--- config.mk ---
export PLATFORM = ihp-sg13g2
export DESIGN_NAME = vector_result_collector
export DESIGN_NICKNAME = d
export VERILOG_FILES = /design/src/rtl/vector_result_collector.sv
export SDC_FILE = /design/constraint.sdc
export NUM_CORES = 1
export LEC_CHECK = 0
export BUFFER_PORTS_ARGS = -buffer_cell sg13g2_buf_2
export CAP_MARGIN = 20
export CORE_MARGIN = 20
export CORE_UTILIZATION = 43
export CTS_CLUSTER_DIAMETER = 30
export CTS_CLUSTER_SIZE = 6
export DETAILED_ROUTE_END_ITERATION = 6
export PLACE_DENSITY = 0.77
export SLEW_MARGIN = 20
export SYNTH_ARGS = -nofsm -noshare
export SYNTH_HDL_FRONTEND = slang
export SYNTH_SLANG_ARGS = --single-unit
export TNS_END_PERCENT = 50
--- constraint.sdc ---
create_clock -name clk -period 1.1 [get_ports clk]
set_input_delay 0.055 -clock clk [delete_from_list [all_inputs] [get_ports clk]]
set_output_delay 0.055 -clock clk [all_outputs]
set_load 0.02 [all_outputs]
--- src/rtl/vector_result_collector.sv ---
// Gathers per-lane adder results into one LANES-wide vector and hands it downstream
// over valid/ready, with a partial-vector timeout and sticky protocol error flags.
module vector_result_collector #(
  parameter int unsigned LANES          = 8,
  parameter int unsigned DATA_W         = 32,
  parameter int unsigned TIMEOUT_CYCLES = 64,
  parameter int unsigned CNT_W          = 16
) (
  input  logic              clk,
  input  logic              rst_n,
  input  logic [LANES-1:0]  lane_valid,
  input  logic [DATA_W-1:0] lane_data [LANES-1:0],
  output logic              in_ready,
  output logic              vec_valid,
  input  logic              vec_ready,
  output logic [DATA_W-1:0] vec_data [LANES-1:0],
  output logic [LANES-1:0]  lane_mask,
  output logic [CNT_W-1:0]  vec_count,
  output logic              dup_err,
  output logic              ovf_err,
  output logic              timeout_err,
  input  logic              err_clr
);

  localparam int unsigned TmoW =
      ($clog2(TIMEOUT_CYCLES + 1) < 1) ? 1 : $clog2(TIMEOUT_CYCLES + 1);

  typedef enum logic [0:0] {StCollect, StHold} state_e;

  state_e            state_q, state_d;
  logic [LANES-1:0]  mask_q, mask_d;
  logic [CNT_W-1:0]  cnt_q, cnt_d;
  logic [TmoW-1:0]   tmo_q, tmo_d;
  logic              dup_q, dup_d;
  logic              ovf_q, ovf_d;
  logic              tmo_err_q, tmo_err_d;
  logic [DATA_W-1:0] data_q [LANES-1:0];

  logic [LANES-1:0]  cap;
  logic              dup_ev, ovf_ev, tmo_ev;

  always_comb begin
    state_d = state_q;
    mask_d  = mask_q;
    cnt_d   = cnt_q;
    tmo_d   = tmo_q;
    cap     = '0;
    dup_ev  = 1'b0;
    ovf_ev  = 1'b0;
    tmo_ev  = 1'b0;

    unique case (state_q)
      StCollect: begin
        cap    = lane_valid & ~mask_q;
        dup_ev = |(lane_valid & mask_q);
        mask_d = mask_q | cap;
        if (&mask_d) begin
          state_d = StHold;
          tmo_d   = '0;
        end else if (|cap) begin
          tmo_d = '0;
        end else if ((TIMEOUT_CYCLES != 0) && (|mask_q)) begin
          // The idle cycle that would bring the count to TIMEOUT_CYCLES aborts the vector.
          if (tmo_q == TmoW'(TIMEOUT_CYCLES - 1)) begin
            mask_d = '0;
            tmo_d  = '0;
            tmo_ev = 1'b1;
          end else begin
            tmo_d = tmo_q + TmoW'(1);
          end
        end else begin
          tmo_d = '0;
        end
      end
      StHold: begin
        ovf_ev = |lane_valid;
        tmo_d  = '0;
        if (vec_ready) begin
          state_d = StCollect;
          mask_d  = '0;
          cnt_d   = cnt_q + CNT_W'(1);
        end
      end
      default: state_d = StCollect;
    endcase
  end

  // Clear first so that a coincident error event wins over err_clr.
  always_comb begin
    dup_d     = err_clr ? 1'b0 : dup_q;
    ovf_d     = err_clr ? 1'b0 : ovf_q;
    tmo_err_d = err_clr ? 1'b0 : tmo_err_q;
    if (dup_ev) dup_d = 1'b1;
    if (ovf_ev) ovf_d = 1'b1;
    if (tmo_ev) tmo_err_d = 1'b1;
  end

  always_ff @(posedge clk or negedge rst_n) begin
    if (!rst_n) begin
      state_q   <= StCollect;
      mask_q    <= '0;
      cnt_q     <= '0;
      tmo_q     <= '0;
      dup_q     <= 1'b0;
      ovf_q     <= 1'b0;
      tmo_err_q <= 1'b0;
    end else begin
      state_q   <= state_d;
      mask_q    <= mask_d;
      cnt_q     <= cnt_d;
      tmo_q     <= tmo_d;
      dup_q     <= dup_d;
      ovf_q     <= ovf_d;
      tmo_err_q <= tmo_err_d;
    end
  end

  // Lanes not rewritten keep stale data from the previous vector.
  always_ff @(posedge clk or negedge rst_n) begin
    if (!rst_n) begin
      for (int i = 0; i < int'(LANES); i++) data_q[i] <= '0;
    end else begin
      for (int i = 0; i < int'(LANES); i++) begin
        if (cap[i]) data_q[i] <= lane_data[i];
      end
    end
  end

  assign in_ready    = (state_q == StCollect);
  assign vec_valid   = (state_q == StHold);
  assign vec_data    = data_q;
  assign lane_mask   = mask_q;
  assign vec_count   = cnt_q;
  assign dup_err     = dup_q;
  assign ovf_err     = ovf_q;
  assign timeout_err = tmo_err_q;

endmodule
# [After elaboration in Yosys (flattened, before gate mapping)]
# Cells that the tools add are included.
[word_totals] ff_bits=291 input_bits=268 out_inout_bits=285
[op_classes] add_sub_neg=2 eq_ne=2 n_mux=26 n_bitwise=5 n_reduce_logical=9
[op_table] cell="2-to-1 mux 8 bit" count=6
[op_table] cell="OR reduction 8 bit" count=4
[op_table] cell="2-to-1 mux 7 bit" count=4
[op_table] cell="adder 16 x 1 -> 16 bit, second input constant" count=1
[op_table] cell="AND 8 bit" count=2
[op_table] cell="case mux 8 bit (2 select lines)" count=1
[op_table] cell="case mux 7 bit (2 select lines)" count=1
[op_table] cell="2-to-1 mux 1 bit" count=13
[op_table] cell="inverter 8 bit" count=1
[op_table] cell="bitwise OR 8 bit" count=1
[op_table] cell="AND reduction 8 bit" count=1
[op_table] cell="adder 7 x 1 -> 7 bit, second input constant" count=1
[op_table] cell="== test 7 x 6 -> 1 bit, second input constant" count=1
[op_table] cell="nonzero test 2 bit" count=3
[op_table] cell="inequality test 2 bit, second input constant" count=1
[op_table] cell="case mux 1 bit (2 select lines)" count=1
[op_table] cell="AND reduction 2 bit" count=1
[op_table] cell="inverter 1 bit" count=1

# [Depth between registers and ports, before layout]
# Gate-level depths: netlist of run 1.
[depth] depth_word=8 depth_mapped=7 depth_no_buf=4

# [Least setup slack after synthesis of run 1]
# Ideal clock, no wire load.
[synth_path] kind="register to register" from="reg state_q, in the netlist vec_valid" to="reg cnt_q[12], in the netlist vec_count[12]" setup_ns=0.125 arrival_time_ns=0.991 t_required_ns=0.975 setup_slack_ns=-0.016 stages_incl_launch_ff=7 period_less_slack_ns=1.116 cell_sequence="dfrbpq_1 buf_8 nand4_1 buf_4 nor3_2 nand4_1 xnor2_1"
[synth_via] elab_chain_cells=1
[synth_rtl] element="start: declaration" line_no="30" rtl="state_e state_q, state_d;"
[synth_rtl] element="start signal: assignment" line_no="100" rtl="state_q <= StCollect;"
[synth_rtl] element="start signal: assignment" line_no="108" rtl="state_q <= state_d;"
[synth_rtl] element="AND reduction 2 bit (no source line)"
[synth_rtl] element="end signal: assignment" line_no="110" rtl="cnt_q <= cnt_d;"
[synth_rtl] element="end: declaration" line_no="32" rtl="logic [CNT_W-1:0] cnt_q, cnt_d;"
# Every way passes these cells.
# A chain may end at the register's enable or synchronous reset.

# [Final worst setup path of run 1]
[layout_path] from="reg cnt_q[4], in the netlist vec_count[4]" to="reg cnt_q[11], in the netlist vec_count[11]"
[layout_via] elab_chain_cells=1
[layout_rtl] element="adder 16 x 1 -> 16 bit" line_no="81" rtl="cnt_d = cnt_q + CNT_W'(1);"
# Every way passes these cells.

==> results of run 1 <==
==> worst max path at each step <==
stage	start	end	slack [ns]	cells after the start
5_1_grt	vec_valid$_DFF_PN0_	vec_count[14]$_DFFE_PN0P_	-0.08	6
3_5_place_dp	vec_valid$_DFF_PN0_	vec_data[229]$_DFFE_PN0P_	-0.03	6
6_report	vec_count[4]$_DFFE_PN0P_	vec_count[11]$_DFFE_PN0P_	-0.04	6
4_1_cts	vec_valid$_DFF_PN0_	vec_data[70]$_DFFE_PN0P_	0.002	6
3_3_place_gp	vec_valid$_DFF_PN0_	vec_data[245]$_DFFE_PN0P_	0.02	6
2_1_floorplan	vec_valid$_DFF_PN0_	vec_count[12]$_DFFE_PN0P_	0.03	6
==> cell type report <==
cell class	instances	area, um2	area share
Clock inverter	36	254	0.00694
Sequential cell	291	14300	0.390
Multi-Input combinational cell	382	6040	0.165
Inverter	11	59.9	0.00164
Timing Repair Buffer	961	11300	0.309
Clock buffer	110	4680	0.128
==> flip-flops by register name, summed over array words and instances (netlist names) <==
| signal | flops |
|---|---|
| tmo_q | 7 |
| vec_valid | 1 |
| dup_err | 1 |
| ovf_err | 1 |
| timeout_err | 1 |
| lane_mask | 8 |
| vec_count | 16 |
| vec_data | 256 |
==> stage by stage <==
step | area [um2] | std cells | TNS (ns) | hold slack [ns]
after floorplan | 20700 | 723 | 0 | 0.137
after global placement | 27000 | 1365 | 0 | 0.237
after detailed placement | 27000 | 1365 | -0.435 | 0.244
after CTS | 36300 | 1778 | 0 | 0.0368
after global routing | 36600 | 1791 | -0.597 | 0.0409
final | 36600 | 1791 | -0.0984 | 0.0548
==> repair_timing <==
item | CTS | global route
setup buffers | 0 | 13
setup endpoints to repair | 46 | 188
endpoints found under the hold margin | 269 | 0
gates resized for setup | 8 | 42
pin swaps | 1 | 8
hold buffers | 267 | 0
==> cells in the final DEF (no fill, tap or decap), types with 6 or more instances in the layout <==
| master | synthesis | routed |
|---|---|---|
| sg13g2_xnor2_1 | 16 | 16 |
| sg13g2_nand2_1 | 10 | 8 |
| sg13g2_nand3_1 | 6 | 6 |
| sg13g2_nor2b_2 | 0 | 8 |
| sg13g2_a22oi_1 | 7 | 7 |
| sg13g2_a21oi_1 | 8 | 8 |
| sg13g2_dlygate4sd3_1 | 0 | 267 |
| sg13g2_buf_4 | 11 | 9 |
| sg13g2_nand4_1 | 6 | 6 |
| sg13g2_inv_2 | 0 | 17 |
| sg13g2_o21ai_1 | 11 | 11 |
| sg13g2_dfrbpq_1 | 291 | 288 |
| sg13g2_buf_8 | 1 | 59 |
| sg13g2_buf_2 | 24 | 588 |
| sg13g2_inv_1 | 11 | 25 |
| sg13g2_nor3_1 | 8 | 7 |
| sg13g2_nor2b_1 | 17 | 9 |
| sg13g2_buf_16 | 0 | 97 |
| sg13g2_mux2_1 | 256 | 254 |
| sg13g2_nor2_1 | 11 | 11 |
| sg13g2_buf_1 | 3 | 51 |
==> power by group through the flow <==
stage | clock [mW] | sequential, mW | combinational [mW]
global route | 19.3 | 23.8 | 15.6
finish | 18.8 | 23.6 | 15.0
floorplan | 0 | 25.5 | 4.33
global placement | 0 | 23.0 | 13.2
CTS | 18.5 | 23.1 | 14.1
detailed placement | 0 | 23.0 | 13.4
==> metal layers <==
layer	routed length [um]	track usage	vias to the layer above	part of all wire
Metal5	74	0	-	0.00098
Metal4	2790	0.00332	12	0.037
Metal3	32300	0.211	420	0.43
Metal2	40500	0.355	5507	0.54
Metal1	-	-	4889	-
==> critical path, delay by kind of cell (launching register included) <==
kind / cells / cell delay [ns]
xor+xnor: 1 / 0.13
buf+inv: 2 / 0.25
flops: 1 / 0.24
simple gates: 3 / 0.41
==> cells by family (layout without fill, tap and decap cells) <==
family / count (synthesis) / after routing / synth area share
flip-flops: 291 / 291 / 0.689
buffers and inverters: 50 / 1118 / 0.0233
AO/OA/AOI/OAI: 29 / 29 / 0.0139
XOR/XNOR: 21 / 21 / 0.0147
multiplexers: 256 / 256 / 0.224
AND/OR/NAND/NOR: 76 / 76 / 0.0345
==> summary.md, run 1 <==
| Metric | Value |
|---|---|
| Clk pwr share | 0.328 |
| Post-layout utilization of the core | 0.776 |
| Beginning of the worst register-to-register path | vec_count[4]$_DFFE_PN0P_ |
| Most frequent cell after synthesis | sg13g2_dfrbpq_1 |
| Final estimated routing congestion in global placement | 0.681 |
| Critical path fanouts, max | 4 |
| Setup crit end kind | register |
| Library cells used by synthesis | 27 |
| Net switching component of the power | 15.2 mW |
| Tap cells | 0 |
| Nets | 2005 |
| Count of standard-cell rows | 57 |
| Req. time, crit path | 1.36 ns |
| Max stage delay on crit path | 0.24 ns |
| Netlist area before placement | 20700 um2 |
| TritonCTS Buffers | 90 |
| Global-route wire length before repair | 103000 um |
| Portion of the post-synthesis area used by sequential elements | 0.689 |
| Internal Pwr Total | 42.2 mW |
| Antenna violations before repair | 0 |
| Startpoint type of the worst setup path | register |
| I/O pin count | 553 |
| Die span in x | 259 um |
| Reg2Reg Capture Point | vec_count[11]$_DFFE_PN0P_ |
| Worst supply voltage drop on vdd | 14200 uV |
| Leading post-synthesis cells by cell area | sg13g2_dfrbpq_1 69%, sg13g2_mux2_1 22%, sg13g2_xnor2_1 1.1%, sg13g2_buf_2 1.1%, sg13g2_buf_4 0.77% |
| Violated checks | max-fanout violations, negative setup slack |
| Final period utilization | 1.04 |
| Post-route DRC | 0 |
| Starting utilization of the core area | 0.439 |
| Max-capacitance violation count | 0 |
| Depth of the CTS H-tree | 4 |
| Leading area contributor after synthesis | sg13g2_dfrbpq_1 |
| Number of global-route vias before repair | 11.2k |
| Most numerous cell types in the synthesized netlist | 291 x sg13g2_dfrbpq_1, 256 x sg13g2_mux2_1, 24 x sg13g2_buf_2 |
| Post-Place Setup Slack | -0.0325 ns |
| Area enclosed by the die boundary | 67300 um2 |
| Setup Viol. Count Final | 5 |
| Net Sw Frac | 0.264 |
| Final ANT Viol Nets | 0 |
| Sequential fraction of design power | 0.411 |
| Data arrival, critical path | 1.40 ns |
| Number of cells on the worst reg-to-reg path | 6 |
| Routed len/inst | 42.2 um |
| Post-synth top flop | sg13g2_dfrbpq_1 |
| Synth warnings | 1 |
| Sum of overflow across all layers after global routing | 0 |
| Fillers | 1384 |
| Longest Clk Path Bufs | 3 |
| Worst-margin pin slew | 0.275 ns |
| Net count after synthesis | 991 |
| Worst Skew | 0.00875 ns |
| Signed area change from the synthesized netlist to the final layout | 76.9% |
| Total number of clock tree sinks | 291 |
| Logic pwr share | 0.262 |
| 1st-pass router iterations | 5 |
| Layout cell share with drive strength beyond 1 | 0.447 |
| Clock tree from TritonCTS | built |
| Post-layout total power | 57.4 mW |
| Max-slew violation count | 0 |
| Relative slew margins | 0.890 |
| Number of max-fanout violations in the final report | 1 |
| Diodes inserted | 0 |
| Static leakage power | 1180 nW |
| Peak Freq | 877 MHz |
| Worst Slack Setup Final | -0.0402 ns |
| Flip-flop and latch count after synthesis | 291 |
| WL final | 75700 um |
| Worst setup path class | reg -> reg |
| Global-route total usage across every layer | 0.138 |
| Placed wire-length estimate after detailed placement | 44200 um |
| Setup repair after global routing missed its margin | true |
| Clk root buf | sg13g2_buf_8 |
| Maximum number of pins on one net before global-route repair | 17 |
| Buffers added on ports | 552 |
| Proportion of netlist area held by the largest area contributor | 0.689 |
| Final worst path period need | 1.14 ns |
| Count of routing violations after the opening detailed-route iteration | 719 |
| Detail-routed via count per cell | 6.05 |
| Area inside the core boundary | 47200 um2 |
| Cell-by-cell trace of the critical path | nand4_1, buf_4, nor3_2, buf_2, nand2b_1, xnor2_1 |
| Routed via count | 10.8k |
| Register-to-register path setup slack | -0.04 ns |
| Post-synthesis cell count | 723 |
| Clock network latency to the later pin of the worst-skew pair | 0.39 ns |
| Final-report hold violation count | 0 |
| Die Span Y | 259 um |
| Status | complete, but fails checks |
| Clock slew at the register clock pins of the worst setup and hold paths | 0.02 ns |
| Hold crit path type | in -> async |
| Slowest cell on the critical path | sg13g2_dfrbpq_1 |
| Mean area per synthesized cell | 28.6 um2 |
| PwrDens | 1570 nW/um2 |
No activity file was read; power rests on OpenSTA's default activity.
==> run 2: changes to the inputs <==
--- a/config.mk
+++ b/config.mk
@@ -8,11 +8,11 @@
 export BUFFER_PORTS_ARGS = -buffer_cell sg13g2_buf_2
 export CAP_MARGIN = 20
 export CORE_MARGIN = 20
-export CORE_UTILIZATION = 43
+export CORE_UTILIZATION = 52
 export CTS_CLUSTER_DIAMETER = 30
 export CTS_CLUSTER_SIZE = 6
 export DETAILED_ROUTE_END_ITERATION = 6
-export PLACE_DENSITY = 0.77
+export PLACE_DENSITY = 0.88
 export SLEW_MARGIN = 20
 export SYNTH_ARGS = -nofsm -noshare
 export SYNTH_HDL_FRONTEND = slang
==> constraint.sdc (replaced) <==
create_clock -name clk -period 1.42 [get_ports clk]
set_input_delay 0.071 -clock clk [delete_from_list [all_inputs] [get_ports clk]]
set_output_delay 0.071 -clock clk [all_outputs]
set_load 0.02 [all_outputs]
==> run 2 against run 1 <==
Against the previous run:
- the run ends with max-fanout violations unresolved
- sequential cell count unchanged
- non-clock buffer count fell by 34
- clock power fell by 24%
- wire length increased by 7.9%
- final cell count down 2.0%
- count of clock-buffer cells in the layout down 7
- register-to-register slack improved by 0.11 ns
- die area fell by 15%
- worst hold slack got worse by 0.029 ns
- fmax down 15%
- clock skew up 0.011 ns
- sequential power decreased by 22%
- largest power group unchanged
==> summary.md, run 2 (synthesis results as in run 1) <==
| Metric | Value |
|---|---|
| TritonCTS Buffers | 88 (-2.2%) |
| Setup crit end kind | register |
| Longest Clk Path Bufs | 3 (unchanged) |
| Relative slew margins | 0.856 (-0.0342) |
| Die Span Y | 239 um (-7.7%) |
| Leading cell type in the layout, fill and taps excluded | sg13g2_buf_2 |
| Count of routing violations after the opening detailed-route iteration | 974 (+35%) |
| Worst Slack Setup Final | 0.0743 ns (+0.115 ns) |
| Global-route wire length before repair | 112000 um (+8.1%) |
| Max-capacitance violation count | 0 (unchanged) |
| Final ANT Viol Nets | 0 (unchanged) |
| Post-CTS Setup Bufs | 0 (unchanged) |
| Buffers added on ports | 552 (unchanged) |
| Number of placed cells counting well taps | 1349 (-1.2%) |
| Setup repair after global routing missed its margin | true |
| Register-to-register path setup slack | 0.07 ns (+0.11 ns) |
| Final setup TNS | 0 ns (+0.0984 ns) |
| Count of standard-cell rows | 52 (-8.8%) |
| Worst hold slack after final layout | 0.0261 ns (-0.0287 ns) |
| Sum of overflow across all layers after global routing | 0 (unchanged) |
| Static leakage power | 733 nW (-38%) |
| Clk root buf | sg13g2_buf_8 |
| Startpoint type of the worst setup path | register |
| Diodes inserted | 0 (unchanged) |
| Final period utilization | 0.948 (-0.0889) |
| Setup Viol. Count Final | 0 (-5) |
| Worst supply voltage drop on vdd | 21000 uV (+47%) |
| Area inside the core boundary | 39200 um2 (-17%) |
| Signed area change from the synthesized netlist to the final layout | 71.1% |
| Critical path fanouts, max | 8 (+4) |
| Clock slew at the register clock pins of the worst setup and hold paths | 0.02 ns (about the same) |
| Req. time, crit path | 1.67 ns (+0.31 ns) |
| Post-Place Setup Slack | 0.129 ns (+0.162 ns) |
| Finished Layout Cells | 1755 (-2.0%) |
| Hold crit path type | in -> reg |
| Total number of clock tree sinks | 291 (unchanged) |
| Starting utilization of the core area | 0.528 (+0.0897) |
| Final-report hold violation count | 0 (unchanged) |
| Post-layout utilization of the core | 0.904 (+0.128) |
| Routed len/inst | 46.5 um (+10%) |
| Antenna violations before repair | 0 (unchanged) |
| Depth of the CTS H-tree | 4 (unchanged) |
| Beginning of the worst register-to-register path | vec_valid$_DFF_PN0_ |
| Data arrival, critical path | 1.60 ns (+0.20 ns) |
| Number of global-route vias before repair | 11.5k (+2.2%) |
| Placed wire-length estimate after detailed placement | 43900 um (-0.72%) |
| Max-slew violation count | 0 (unchanged) |
| Detail-routed via count per cell | 6.46 (+6.8%) |
| Post-route DRC | 0 (unchanged) |
| Flip-flop count of the largest register, all copies and words added | 256 (unchanged) |
| Layout cell share with drive strength beyond 1 | 0.407 (-0.0398) |
| 1st-pass router iterations | 5 (unchanged) |
| PwrDens | 1250 nW/um2 (-21%) |
| Hold EP | ovf_err$_DFFE_PN0P_ |
| Most used cells in the layout excluding fill and tap cells | 569 x sg13g2_buf_2, 291 x sg13g2_dfrbpq_1, 262 x sg13g2_dlygate4sd3_1, 256 x sg13g2_mux2_1, 96 x sg13g2_buf_16 |
| Final worst path period need | 1.35 ns (+0.205 ns) |
| Die span in x | 239 um (-7.7%) |
| Cell area after layout | 35400 um2 (-3.3%) |
| Worst-margin pin slew | 0.360 ns (+0.0858 ns) |
| Tap cells | 0 (unchanged) |
| I/O pin count | 553 (unchanged) |
| Hold wc startpoint | lane_valid[7] |
| Clock tree from TritonCTS | built |
| Number of max-fanout violations in the final report | 1 (unchanged) |
| Clock network latency to the later pin of the worst-skew pair | 0.40 ns (about the same) |
| Nets | 1969 (-1.8%) |
| Post-layout total power | 44.1 mW (-23%) |
| Global-route total usage across every layer | 0.178 (+0.0400) |
| Final estimated routing congestion in global placement | 0.656 (-3.6%) |
| Routed via count | 11.3k (+4.6%) |
| Worst Skew | 0.0196 ns (+0.0109 ns) |
| Number of cells on the worst reg-to-reg path | 7 (+1) |
| Worst hold path cell count | 5 |
| Area after DPL | 26300 um2 (-2.4%) |
| Violated checks | max-fanout violations |
| Peak Freq | 743 MHz (-15%) |
| Maximum number of pins on one net before global-route repair | 17 (unchanged) |
| Reg2Reg Capture Point | vec_data[116]$_DFFE_PN0P_ |
| Worst setup path class | reg -> reg |
| Status | complete, but fails checks |
| Area enclosed by the die boundary | 57300 um2 (-15%) |
| WL final | 81600 um (+7.9%) |
-- run 2: cell count changes in the layout (fill, tap and decap cells not counted), sizes merged --
cell,change
buf,-36
dlygate4sd3,-5
inv,+5
-- run 2: power by group --
group	total, mW	internal [mW]	switching, mW
Sequential	18.5	16.4	2.05
Combinational	11.3	5.21	6.10
Clock	14.3	10.3	4.06
Total	44.1	31.9	12.2
-- run 2: worst max path at each step --
stage                             start                        end  cells after the start
floorplan           vec_valid$_DFF_PN0_  vec_count[12]$_DFFE_PN0P_                      6
global placement    vec_valid$_DFF_PN0_  vec_data[125]$_DFFE_PN0P_                      7
detailed placement  vec_valid$_DFF_PN0_  vec_data[122]$_DFFE_PN0P_                      7
CTS                 vec_valid$_DFF_PN0_  vec_data[111]$_DFFE_PN0P_                      7
global route        vec_valid$_DFF_PN0_  vec_data[116]$_DFFE_PN0P_                      7
finish              vec_valid$_DFF_PN0_  vec_data[116]$_DFFE_PN0P_                      7
-- run 2: critical path, stage by stage (launching register included) --
cell and delay (ns):
sg13g2_dfrbpq_1 0.20, sg13g2_buf_2 0.13, sg13g2_buf_1 0.10, sg13g2_nor2b_2 0.08, sg13g2_nor2b_2 0.14, sg13g2_buf_2 0.15
sg13g2_buf_2 0.18, sg13g2_mux2_1 0.23
-- run 2: per-layer routing --
layer | global-route usage | routed length (um) | vias up | part of all wire
Metal2 | 0.454 | 41300 | 5793 | 0.51
Metal4 | 0.0264 | 6340 | 10 | 0.078
Metal3 | 0.257 | 34000 | 704 | 0.42
Metal1 | - | - | 4823 | -
Metal5 | 0 | 29 | - | 0.00036
-- run 2: what timing repair did --
action | 4_1_cts | 5_1_grt
hold buffers | 262 | 0
setup endpoints to repair | 0 | 50
gates resized for setup | 0 | 11
endpoints found under the hold margin | 266 | 0
-- run 2: area by class of cell --
type,count,area [um2]
Fill cell,762,3740
Sequential cell,291,14300
Inverter,11,59.9
Clock inverter,41,267
Multi-Input combinational cell,382,5960
Timing Repair Buffer,927,10300
Clock buffer,103,4520
